--- config.mk ---
export PLATFORM = ihp-sg13g2
export DESIGN_NAME = mem_stage_lsu_flat
export DESIGN_NICKNAME = d
export VERILOG_FILES = /design/src/rtl/mem_stage_lsu_if.sv /design/src/rtl/mem_stage_lsu.sv /design/src/flat_wrapper.sv
export SDC_FILE = /design/constraint.sdc
export NUM_CORES = 1
export LEC_CHECK = 0
export BUFFER_PORTS_ARGS = -buffer_cell sg13g2_buf_4
export CORE_MARGIN = 20
export CORE_UTILIZATION = 46
export DETAILED_ROUTE_END_ITERATION = 10
export PLACE_DENSITY = 0.77
export SYNTH_ARGS = -nofsm -noshare
export SYNTH_HDL_FRONTEND = slang
export SYNTH_SLANG_ARGS = --single-unit
export TNS_END_PERCENT = 30
--- constraint.sdc ---
create_clock -name clk -period 1.1 [get_ports clk]
set_input_delay 0.22 -clock clk [delete_from_list [all_inputs] [get_ports clk]]
set_output_delay 0.22 -clock clk [all_outputs]
set_load 0.02 [all_outputs]
--- src/rtl/mem_stage_lsu_if.sv ---
// mem_stage_lsu_if: single-outstanding data-memory request/response port
interface mem_stage_lsu_if;
  logic        dmem_req;
  logic        dmem_we;
  logic [31:0] dmem_addr;
  logic [3:0]  dmem_wstrb;
  logic [31:0] dmem_wdata;
  logic        dmem_ready;
  logic        dmem_rvalid;
  logic [31:0] dmem_rdata;
  modport master (
    output dmem_req, dmem_we, dmem_addr, dmem_wstrb, dmem_wdata,
    input  dmem_ready, dmem_rvalid, dmem_rdata
  );
  modport slave (
    input  dmem_req, dmem_we, dmem_addr, dmem_wstrb, dmem_wdata,
    output dmem_ready, dmem_rvalid, dmem_rdata
  );
endinterface

--- src/rtl/mem_stage_lsu.sv ---
// mem_stage_lsu: memory-stage load/store unit with single-outstanding dmem port and pipeline stall
module mem_stage_lsu (
  input  logic                  clk,
  input  logic                  rst_n,
  input  logic [31:0]           ALU_result_M,
  input  logic [31:0]           write_data_M,
  input  logic [2:0]            ls_type_M,
  input  logic                  we_mem_M,
  input  logic                  re_mem_M,
  mem_stage_lsu_if.master       dmem,
  output logic [31:0]           mem_rdata_M,
  output logic                  stall_M,
  output logic                  lsu_fault_M
);
  localparam logic [1:0] IDLE = 2'd0, BUSY = 2'd1, WAIT = 2'd2, DONE = 2'd3;
  logic [1:0]  state_q, state_d, off_q, off_d;
  logic [2:0]  type_q, type_d;
  logic        req_q, req_d, we_q, we_d;
  logic [31:0] addr_q, addr_d, wdata_q, wdata_d, rdata_q, rdata_d;
  logic [3:0]  wstrb_q, wstrb_d;
  logic        access, fault, start, capture;
  logic [7:0]  ld_byte;
  logic [15:0] ld_half;
  logic [31:0] ld_fmt, st_data;
  logic [3:0]  st_strb;
  assign access = we_mem_M | re_mem_M;
  assign fault = (we_mem_M & re_mem_M)
               | (we_mem_M & (ls_type_M[2] | &ls_type_M[1:0]))
               | (re_mem_M & (ls_type_M == 3'b011 | &ls_type_M[2:1]))
               | (ls_type_M[1:0] == 2'b01 & ALU_result_M[0])
               | (ls_type_M == 3'b010 & |ALU_result_M[1:0]);
  assign start = state_q == IDLE & access & ~fault;
  assign capture = dmem.dmem_rvalid & ~we_q & ((state_q == BUSY & dmem.dmem_ready) | state_q == WAIT);
  assign lsu_fault_M = rst_n & state_q == IDLE & access & fault;
  assign stall_M = rst_n & (start | state_q == BUSY | state_q == WAIT);
  assign dmem.dmem_req = req_q;
  assign dmem.dmem_we = we_q;
  assign dmem.dmem_addr = addr_q;
  assign dmem.dmem_wstrb = wstrb_q;
  assign dmem.dmem_wdata = wdata_q;
  assign mem_rdata_M = rdata_q;
  // lane-replicate store data and build the byte-enable mask from the low address bits
  always_comb begin
    st_data = ls_type_M[1] ? write_data_M : ls_type_M[0] ? {2{write_data_M[15:0]}} : {4{write_data_M[7:0]}};
    st_strb = ls_type_M[1] ? 4'b1111 : (ls_type_M[0] ? 4'b0011 : 4'b0001) << ALU_result_M[1:0];
  end
  // pick the addressed byte/half of the returned word and sign- or zero-extend it
  always_comb begin
    ld_byte = dmem.dmem_rdata[8*off_q +: 8];
    ld_half = dmem.dmem_rdata[16*off_q[1] +: 16];
    ld_fmt = type_q[1] ? dmem.dmem_rdata
           : type_q[0] ? {{16{~type_q[2] & ld_half[15]}}, ld_half}
           : {{24{~type_q[2] & ld_byte[7]}}, ld_byte};
  end
  // request sequencing: issue from IDLE, hold until ready, wait for read data, one completion cycle
  always_comb begin
    state_d = state_q;
    req_d = req_q;
    we_d = we_q;
    addr_d = addr_q;
    wstrb_d = wstrb_q;
    wdata_d = wdata_q;
    off_d = off_q;
    type_d = type_q;
    rdata_d = capture ? ld_fmt : rdata_q;
    if (start) begin
      state_d = BUSY;
      req_d = 1'b1;
      we_d = we_mem_M;
      addr_d = {ALU_result_M[31:2], 2'b00};
      wstrb_d = we_mem_M ? st_strb : 4'b0000;
      wdata_d = st_data;
      off_d = ALU_result_M[1:0];
      type_d = ls_type_M;
    end else if (state_q == BUSY && dmem.dmem_ready) begin
      req_d = 1'b0;
      state_d = (we_q | dmem.dmem_rvalid) ? DONE : WAIT;
    end else if (state_q == WAIT && dmem.dmem_rvalid) begin
      state_d = DONE;
    end else if (state_q == DONE) begin
      state_d = IDLE;
    end
  end
  // state and port registers; reset abandons any transaction in flight
  always_ff @(posedge clk or negedge rst_n) begin
    if (!rst_n) begin
      state_q <= IDLE;
      req_q <= 1'b0;
      we_q <= 1'b0;
      addr_q <= '0;
      wstrb_q <= '0;
      wdata_q <= '0;
      off_q <= '0;
      type_q <= '0;
      rdata_q <= '0;
    end else begin
      state_q <= state_d;
      req_q <= req_d;
      we_q <= we_d;
      addr_q <= addr_d;
      wstrb_q <= wstrb_d;
      wdata_q <= wdata_d;
      off_q <= off_d;
      type_q <= type_d;
      rdata_q <= rdata_d;
    end
  end
endmodule
--- src/flat_wrapper.sv ---
// flat-port wrapper written by rule: the top's interface ports become plain ports
module mem_stage_lsu_flat 
  (clk, rst_n, ALU_result_M, write_data_M, ls_type_M, we_mem_M, re_mem_M, mem_rdata_M, stall_M, lsu_fault_M, dmem_dmem_req, dmem_dmem_we, dmem_dmem_addr, dmem_dmem_wstrb, dmem_dmem_wdata, dmem_dmem_ready, dmem_dmem_rvalid, dmem_dmem_rdata);
  mem_stage_lsu_if dmem_i ();
  input  logic clk;
  input  logic rst_n;
  input  logic [31:0] ALU_result_M;
  input  logic [31:0] write_data_M;
  input  logic [2:0] ls_type_M;
  input  logic we_mem_M;
  input  logic re_mem_M;
  output logic [31:0] mem_rdata_M;
  output logic stall_M;
  output logic lsu_fault_M;
  output wire logic [$bits(dmem_i.dmem_req)-1:0] dmem_dmem_req;
  output wire logic [$bits(dmem_i.dmem_we)-1:0] dmem_dmem_we;
  output wire logic [$bits(dmem_i.dmem_addr)-1:0] dmem_dmem_addr;
  output wire logic [$bits(dmem_i.dmem_wstrb)-1:0] dmem_dmem_wstrb;
  output wire logic [$bits(dmem_i.dmem_wdata)-1:0] dmem_dmem_wdata;
  input wire logic [$bits(dmem_i.dmem_ready)-1:0] dmem_dmem_ready;
  input wire logic [$bits(dmem_i.dmem_rvalid)-1:0] dmem_dmem_rvalid;
  input wire logic [$bits(dmem_i.dmem_rdata)-1:0] dmem_dmem_rdata;
  assign dmem_dmem_req = dmem_i.dmem_req;
  assign dmem_dmem_we = dmem_i.dmem_we;
  assign dmem_dmem_addr = dmem_i.dmem_addr;
  assign dmem_dmem_wstrb = dmem_i.dmem_wstrb;
  assign dmem_dmem_wdata = dmem_i.dmem_wdata;
  assign dmem_i.dmem_ready = dmem_dmem_ready;
  assign dmem_i.dmem_rvalid = dmem_dmem_rvalid;
  assign dmem_i.dmem_rdata = dmem_dmem_rdata;
  mem_stage_lsu u_core (.clk(clk), .rst_n(rst_n), .ALU_result_M(ALU_result_M), .write_data_M(write_data_M), .ls_type_M(ls_type_M), .we_mem_M(we_mem_M), .re_mem_M(re_mem_M), .dmem(dmem_i), .mem_rdata_M(mem_rdata_M), .stall_M(stall_M), .lsu_fault_M(lsu_fault_M));
endmodule
After elaboration in Yosys (flattened, before gate mapping)
Index checks and enable logic that the tools add are counted.
Operators by class
  $add $sub $neg: 0
  $mul: 0
  div/mod/pow operators: 0
  $lt $le $gt $ge: 0
  equal/unequal tests: 6
  shifts and indexed selects: 3
  muxes and demuxes: 14
  bitwise operators: 30
  reduce and logical (&&, ||, !) cells: 8
Operators by type and width (number)
  2-to-1 mux 32 bit: 4
  indexed part select 32 x 6 -> 16 bit: 1
  indexed part select 32 x 6 -> 8 bit: 1
  bitwise AND 1 bit: 16
  bitwise OR 1 bit: 11
  2-to-1 mux 2 bit: 5
  2-to-1 mux 4 bit: 2
  == test 3 x 2 -> 1 bit, second input constant: 2
  == test 2 x 1 -> 1 bit, second input constant: 2
  == test 2 bit, second input constant: 2
  AND reduction 2 bit: 2
  nonzero test 4 bit: 1
  left shift 4 x 2 -> 4 bit: 1
  2-to-1 mux 1 bit: 3
  inverter 1 bit: 3
  logical AND 1 bit: 2
  logical NOT 2 bit: 1
  nonzero test 2 bit: 1
  OR reduction 2 bit: 1
Storage, ports and cells
  register bits: 107
  bits in latches: 0
  RAM bits: 0
  memory bits (read-only): 0
  memories kept: 0

Depth between registers and ports, before layout
Gate-level depths: netlist (run 1).
  depth in word-level cells: 12
  gate-level depth with buffers: 7

Worst setup path before layout (run 1)
OpenSTA, ideal clock, no wires.
  path kind: input to register
  from: input port ls_type_M[1]
  to: register u_core.type_q[1]
  setup time: 0.122 ns
  arrival: 1.044 ns
  slack: -0.067 ns
  cell stages on the path: 7
  path buffers: 3
  cells stage by stage: buf_4 nand3b_1 nand4_1 nor2_1 buf_4 buf_8 mux2_1
Between the ends
  word-level cells in the longest chain between the ends: 9
  elaborated cells between the ends (all ways): 17
  classes of those cells: eq/ne (3); bitwise (12); reduce/logical (2)
RTL lines
  from (decl): RTL line flat_wrapper.sv:9  | input logic [2:0] ls_type_M;
  AND reduction 2 bit: RTL line mem_stage_lsu.sv:28  | | (we_mem_M & (ls_type_M[2] | &ls_type_M[1:0]))
  bitwise OR 1 bit: RTL line mem_stage_lsu.sv:28
  bitwise AND 1 bit: RTL line mem_stage_lsu.sv:28
  bitwise OR 1 bit: RTL line mem_stage_lsu.sv:28
  bitwise OR 1 bit: RTL line mem_stage_lsu.sv:29  | | (re_mem_M & (ls_type_M == 3'b011 | &ls_type_M[2:1]))
  bitwise OR 1 bit: RTL line mem_stage_lsu.sv:30  | | (ls_type_M[1:0] == 2'b01 & ALU_result_M[0])
  bitwise OR 1 bit: RTL line mem_stage_lsu.sv:31  | | (ls_type_M == 3'b010 & |ALU_result_M[1:0]);
  inverter 1 bit: RTL line mem_stage_lsu.sv:32  | assign start = state_q == IDLE & access & ~fault;
  bitwise AND 1 bit: RTL line mem_stage_lsu.sv:32
  to (signal assigned): RTL line mem_stage_lsu.sv:104  | type_q <= type_d;
  to (decl): RTL line mem_stage_lsu.sv:17  | logic [2:0] type_q, type_d;
Parallel ways exist; a longest one is shown, timed or not.
A chain may end at the register's enable or synchronous reset.

Worst setup path in the final report (run 1)
  from: register u_core.state_q[0]
  to: output port stall_M
Between the ends
  word-level cells in the longest chain between the ends: 6
  elaborated cells between the ends (all ways): 8
  classes of those cells: eq/ne (2); bitwise (5); reduce/logical (1)
RTL lines
  from (decl): RTL line mem_stage_lsu.sv:16  | logic [1:0] state_q, state_d, off_q, off_d;
  from (signal assigned): RTL line mem_stage_lsu.sv:97  | state_q <= state_d;
  logical NOT 2 bit: RTL line mem_stage_lsu.sv:32
  bitwise AND 1 bit (2 in a row): RTL line mem_stage_lsu.sv:32
  bitwise OR 1 bit: RTL line mem_stage_lsu.sv:35  | assign stall_M = rst_n & (start | state_q == BUSY | state_q == WAIT);
  bitwise OR 1 bit *: RTL line mem_stage_lsu.sv:35
  bitwise AND 1 bit *: RTL line mem_stage_lsu.sv:35
  to (decl): RTL line flat_wrapper.sv:13  | output logic stall_M;
Mark *: on every way between the ends. The rest lies on a longest branch, timed or not.

==> results of run 1 <==
## cells in the mapped netlist (4+ instances only)
library cell / n / share of area, %
a21o_1: 6 / 0.79
a21oi_1: 23 / 2.2
a221oi_1: 9 / 1.4
a22oi_1: 4 / 0.45
buf_1: 21 / 1.6
buf_2: 11 / 1.0
buf_8: 6 / 1.5
dfrbpq_1: 107 / 54
inv_1: 11 / 0.62
mux2_1: 104 / 20
nand2_1: 42 / 3.2
nand2b_1: 12 / 1.1
nand3_1: 37 / 3.5
nand3b_1: 7 / 0.92
nor2_1: 20 / 1.5
nor2b_1: 19 / 1.8
o21ai_1: 26 / 2.4
or2_1: 6 / 0.57
## through the flow
step                      area, µm²  total power [mW]  hold WS, ns  cells  setup TNS [ns]
after floorplan                9820              12.1        0.309    483           -1.48
after global placement        13200              15.4        0.277    739           -8.70
after detailed placement      13200              15.5        0.280    739          -10.18
after CTS                     14200              19.1       0.0973    769           -2.78
after global routing          14300              19.9       0.0667    772           -8.40
final                         14300              19.0        0.112    772           -3.76
## report_power, final
part | switching, mW | internal, mW | total, mW
Clock | 1.12 | 2.19 | 3.31
Combinational | 3.08 | 3.94 | 7.02
Sequential | 0.816 | 7.88 | 8.70
Total | 5.02 | 14.0 | 19.0
## layer usage
metal	track usage, %	vias to the layer above	routed length (µm)
Metal5	0	-	0
Metal4	0.292	0	583
Metal3	16.3	77	11700
Metal2	22.4	2084	11900
Metal1	-	2341	-
## flip-flops by register name, summed over array words and instances, names as in the netlist
register,flops
u_core.type_q,3
u_core.dmem.dmem_wstrb,4
u_core.dmem.dmem_we,1
u_core.off_q,2
u_core.dmem.dmem_addr,30
u_core.state_q,2
u_core.dmem.dmem_wdata,32
u_core.mem_rdata_M,32
u_core.dmem.dmem_req,1
## area by class of cell
type                            count  area [µm²]
Fill cell                         849        5950
Sequential cell                   107        5250
Timing Repair Buffer              308        4270
Multi-Input combinational cell    322        3890
Clock buffer                       17         749
Inverter                           11        59.9
Clock inverter                      5        27.2
Tie cell                            2        14.5
## timing repair
item	CTS	global route
resized for setup	19	9
endpoints found under the setup margin	93	106
setup buffers	95	7
pin swaps	8	9
## path summary, 6_finish.rpt
kind	end	slack (ns)	cells past startpoint
worst min-delay path	u_core.dmem.dmem_addr[28]	0.11	2
max in group asynchronous	u_core.dmem.dmem_addr[9]	0.50	3
worst max-delay path	stall_M	-0.24	6
worst max register to register	u_core.dmem.dmem_wdata[15]	-0.06	7
min in group asynchronous	u_core.dmem.dmem_wstrb[3]	0.24	2
worst min register to register	u_core.mem_rdata_M[1]	0.29	2
## kinds of logic after synthesis
| logic type | after synthesis | synth area share, % |
|---|---|---|
| compound gates | 68 | 7.22 |
| buf+inv | 52 | 5.16 |
| flops | 107 | 54.4 |
| simple gates | 149 | 13.4 |
| xor+xnor | 1 | 0.151 |
| mux | 104 | 19.6 |
| other cells | 1 | 0.0754 |
==> flow_summary.ini, run 1 <==
[status]
outcome = finished with violations
violations = max-fanout violations, negative setup slack

[clock_tree]
path_clk_slew_ns = 0.03
clock_path_buffers = 2
cts_tree = built
cts_made_buffers = 17
cts_root_buf = buf_8
clock_latency_ns = 0.30
cts_max_level = 4
cts_hold_buffers = 0
cts.sink_count = 107

[setup_path]
crit_arrival_ns = 1.12
worstSetupPathType = register to output pin
path_cells = nor2_2, nand4_1, buf_1, o21ai_1, and2_1, buf_4
cp-start-kind = register
cpPeakStageDelay_ns = 0.19
reg2reg_from = u_core.state_q[0]
crit_slowest_cell = dfrbpq_2
path_buf_inv = 2
crit_fanout = 2
path_delay_family = simple AND/OR/NAND/NOR gates
crit_path_end_kind = output pin
required_ns = 0.88
crit_path_start = u_core.state_q[0]

[job]
cap_violations = 0

[detailed_routing]
dr.pass1.iters = 4
viasPerCell = 5.83
drc = 0
wl_per_cell_um = 31.4
vias = 4502
wl_mm = 24.2
first_iter_violations = 206
antenna_left = 0

[sta]
setup_viol = 90
fin_crit_sh_pct = 122
max_slew_margin_pct = 90.7
fin_skew_ns = 0.0152
drv_fanout = 1
setup_slack_ns = -0.244
finalMaxSlewViolations = 0
worst_pin_slew_ns = 0.234
min_period_ns = 1.34
finalHoldViolations = 0
rsz0062_at_grt = yes
fmax_mhz = 744

[cells_and_area]
final_cell_mix = 213 x buf_4, 104 x mux2_1, 104 x dfrbpq_1, 56 x buf_1, 42 x nand2_1
layout_commonest_cell = buf_4
syn2layout_area_growth_pct = 48.1
drive_gt1_share_pct = 35.6
fin_util_pct = 70.6
antennaDiodeCount = 0
final_nets = 874

[power_and_ir_drop]
p_leak_nw = 527
ir_drop_mv = 32.6
p_per_area_nw_per_um2 = 1330

[grt]
grt_pass1_vias = 4975
antenna_found_initial = 0
grt_pass1_wl_mm = 36.1
grt_max_degree = 17
grt_overflow = 0
gr-usage-all-layers_pct = 9.58

[floorplan]
start_util_pct = 47.7
nWellTaps = 0
dieWidth_um = 185
core_um2 = 20200
row_count = 37
die_h_um = 185
dieArea_um2 = 34100
io-pin-count = 209

[place]
dp_hpwl_mm = 19.9
dp_slack_ns = -0.169
globalplace.congestion = 0.602
port_buffers = 206

[synth]
syn_avg_cell_area_um2 = 20.0
ys_warn_count = 1
synthCells = 482
ys_seq_elements = 107
ys_seq_area_share_pct = 54.4
synth.distinct_cells = 25
syn_area_um2 = 9630
ys.flop_type = dfrbpq_1

[min_path]
min_from = ALU_result_M[28]
hold_path_class = primary input to register
Power figures use the tool's default switching activity.
==> inputs of run 2 (changes only) <==
Settings changed: CORE_UTILIZATION 46 to 51, PLACE_DENSITY 0.77 to 0.81.
Clock period 1.1 ns to 1.3 ns, I/O delays scaled along.
==> flow_summary.ini, run 2 (synthesized netlist as in run 1, its figures left out) <==
[status]
outcome = finished with violations
violations = max-fanout violations, negative setup slack

[setup_path]
worstSetupPathType = register to output pin
crit_path_end_kind = output pin
crit_arrival_ns = 1.14
cp-start-kind = register
rr_worst_depth = 7
crit_path_start = u_core.state_q[0]
crit_fanout = 2
r2r_end = u_core.dmem.dmem_wstrb[2]
r2r_setup_slack_ns = 0.04
critPathCapture = stall_M
reg2reg_from = u_core.state_q[0]
required_ns = 1.04

[floorplan]
io-pin-count = 209
dieArea_um2 = 31500
dieWidth_um = 177
start_util_pct = 53.2
nWellTaps = 0
die_h_um = 177
row_count = 35
core_um2 = 18100

[min_path]
hold_path_class = primary input to register

[place]
dp_hpwl_mm = 19.8
dp_slack_ns = -0.0685
port_buffers = 206
globalplace.congestion = 0.598
place_area_um2 = 12900

[detailed_routing]
viasPerCell = 5.84
first_iter_violations = 283
wl_per_cell_um = 31.2
wl_mm = 23.5
antenna_left = 0
dr.pass1.iters = 4
vias = 4403
drc = 0

[grt]
grt_overflow = 0
grt_pass1_vias = 4750
gr-usage-all-layers_pct = 10.0
antenna_found_initial = 0
grt_pass1_wl_mm = 35.3
grt_max_degree = 17

[sta]
setup_viol = 2
max_slew_margin_pct = 86.0
finalHoldViolations = 0
rsz0062_at_grt = yes
drv_fanout = 1
fin_crit_sh_pct = 108
setup_slack_ns = -0.103
worst_pin_slew_ns = 0.352
hold_slack_ns = 0.114
fmax_mhz = 713
min_period_ns = 1.40
finalMaxSlewViolations = 0
fin_skew_ns = 0.00522

[cells_and_area]
design_area_um2 = 13400
drive_gt1_share_pct = 33.3
syn2layout_area_growth_pct = 38.9
final_nets = 856
antennaDiodeCount = 0
layout_commonest_cell = buf_4
fillers = 754
final_cell_mix = 210 x buf_4, 106 x dfrbpq_1, 104 x mux2_1, 59 x buf_1, 42 x nand2_1

[clock_tree]
cts_hold_buffers = 0
clock_path_buffers = 2
path_clk_slew_ns = 0.04
cts_made_buffers = 17
cts_root_buf = buf_4
clock_latency_ns = 0.33
cts.sink_count = 107
cts_max_level = 4
cts_tree = built

[power_and_ir_drop]
p_per_area_nw_per_um2 = 1100
p_leak_nw = 425
ir_drop_mv = 17.2
power_mw = 14.7

[job]
cap_violations = 0
==> run 2: how the worst min path moves through the flow <==
stage | from | to | slack, ns | cells after the start
6_report | ALU_result_M[31] | u_core.dmem.dmem_addr[31] | 0.11 | 2
5_1_grt | ALU_result_M[24] | u_core.dmem.dmem_addr[24] | 0.09 | 2
4_1_cts | ALU_result_M[8] | u_core.dmem.dmem_addr[8] | 0.1 | 2
3_5_place_dp | u_core.mem_rdata_M[4] | u_core.mem_rdata_M[4] | 0.28 | 2
3_3_place_gp | u_core.mem_rdata_M[1] | u_core.mem_rdata_M[1] | 0.28 | 2
2_1_floorplan | u_core.type_q[2] | u_core.type_q[2] | 0.31 | 1
==> run 2: worst max-delay path, cell delays in order (launching register included) <==
cell	delay (ns)
dfrbpq_1	0.18
nor2_2	0.09
nand4_1	0.16
buf_1	0.11
o21ai_1	0.08
and2_1	0.11
buf_8	0.08
==> run 2: metal layers <==
layer	up-vias	routed length, µm	part of all wire (%)	GRT usage, %
Metal1	2298	-	-	-
Metal2	2017	12200	52	25.4
Metal3	88	10800	46	15.9
Metal4	0	525	2.2	0.0290
Metal5	-	0	0	0
==> run 2: power by group <==
part	internal [mW]	switching, mW
sequential	6.65	0.672
clock	0.940	0.788
combinational	3.04	2.56
==> run 2: what timing repair did <==
item	4_1_cts	5_1_grt
gates resized for setup	3	9
pin swaps	3	3
setup buffers	6	0
endpoints found under the setup margin	23	90
==> run 2: final cells by class <==
class	count	area [µm²]	area share (%)
multi-input cells	322	3890	29.1
inverters	11	59.9	0.448
tie cells	2	14.5	0.109
clock buffers	17	392	2.93
repair buffers	290	3750	28.0
flip-flops and latches	107	5240	39.2
clock inverters	5	27.2	0.204
==> run 2: metrics by stage <==
step,cells,setup TNS (ns),utilization [%]
3_5_place_dp,727,-1.92,71.2
5_1_grt,754,-2.31,73.9
6_report,754,-0.141,73.9
4_1_cts,755,-0.220,73.8
3_3_place_gp,727,0,71.2
2_1_floorplan,483,0,-
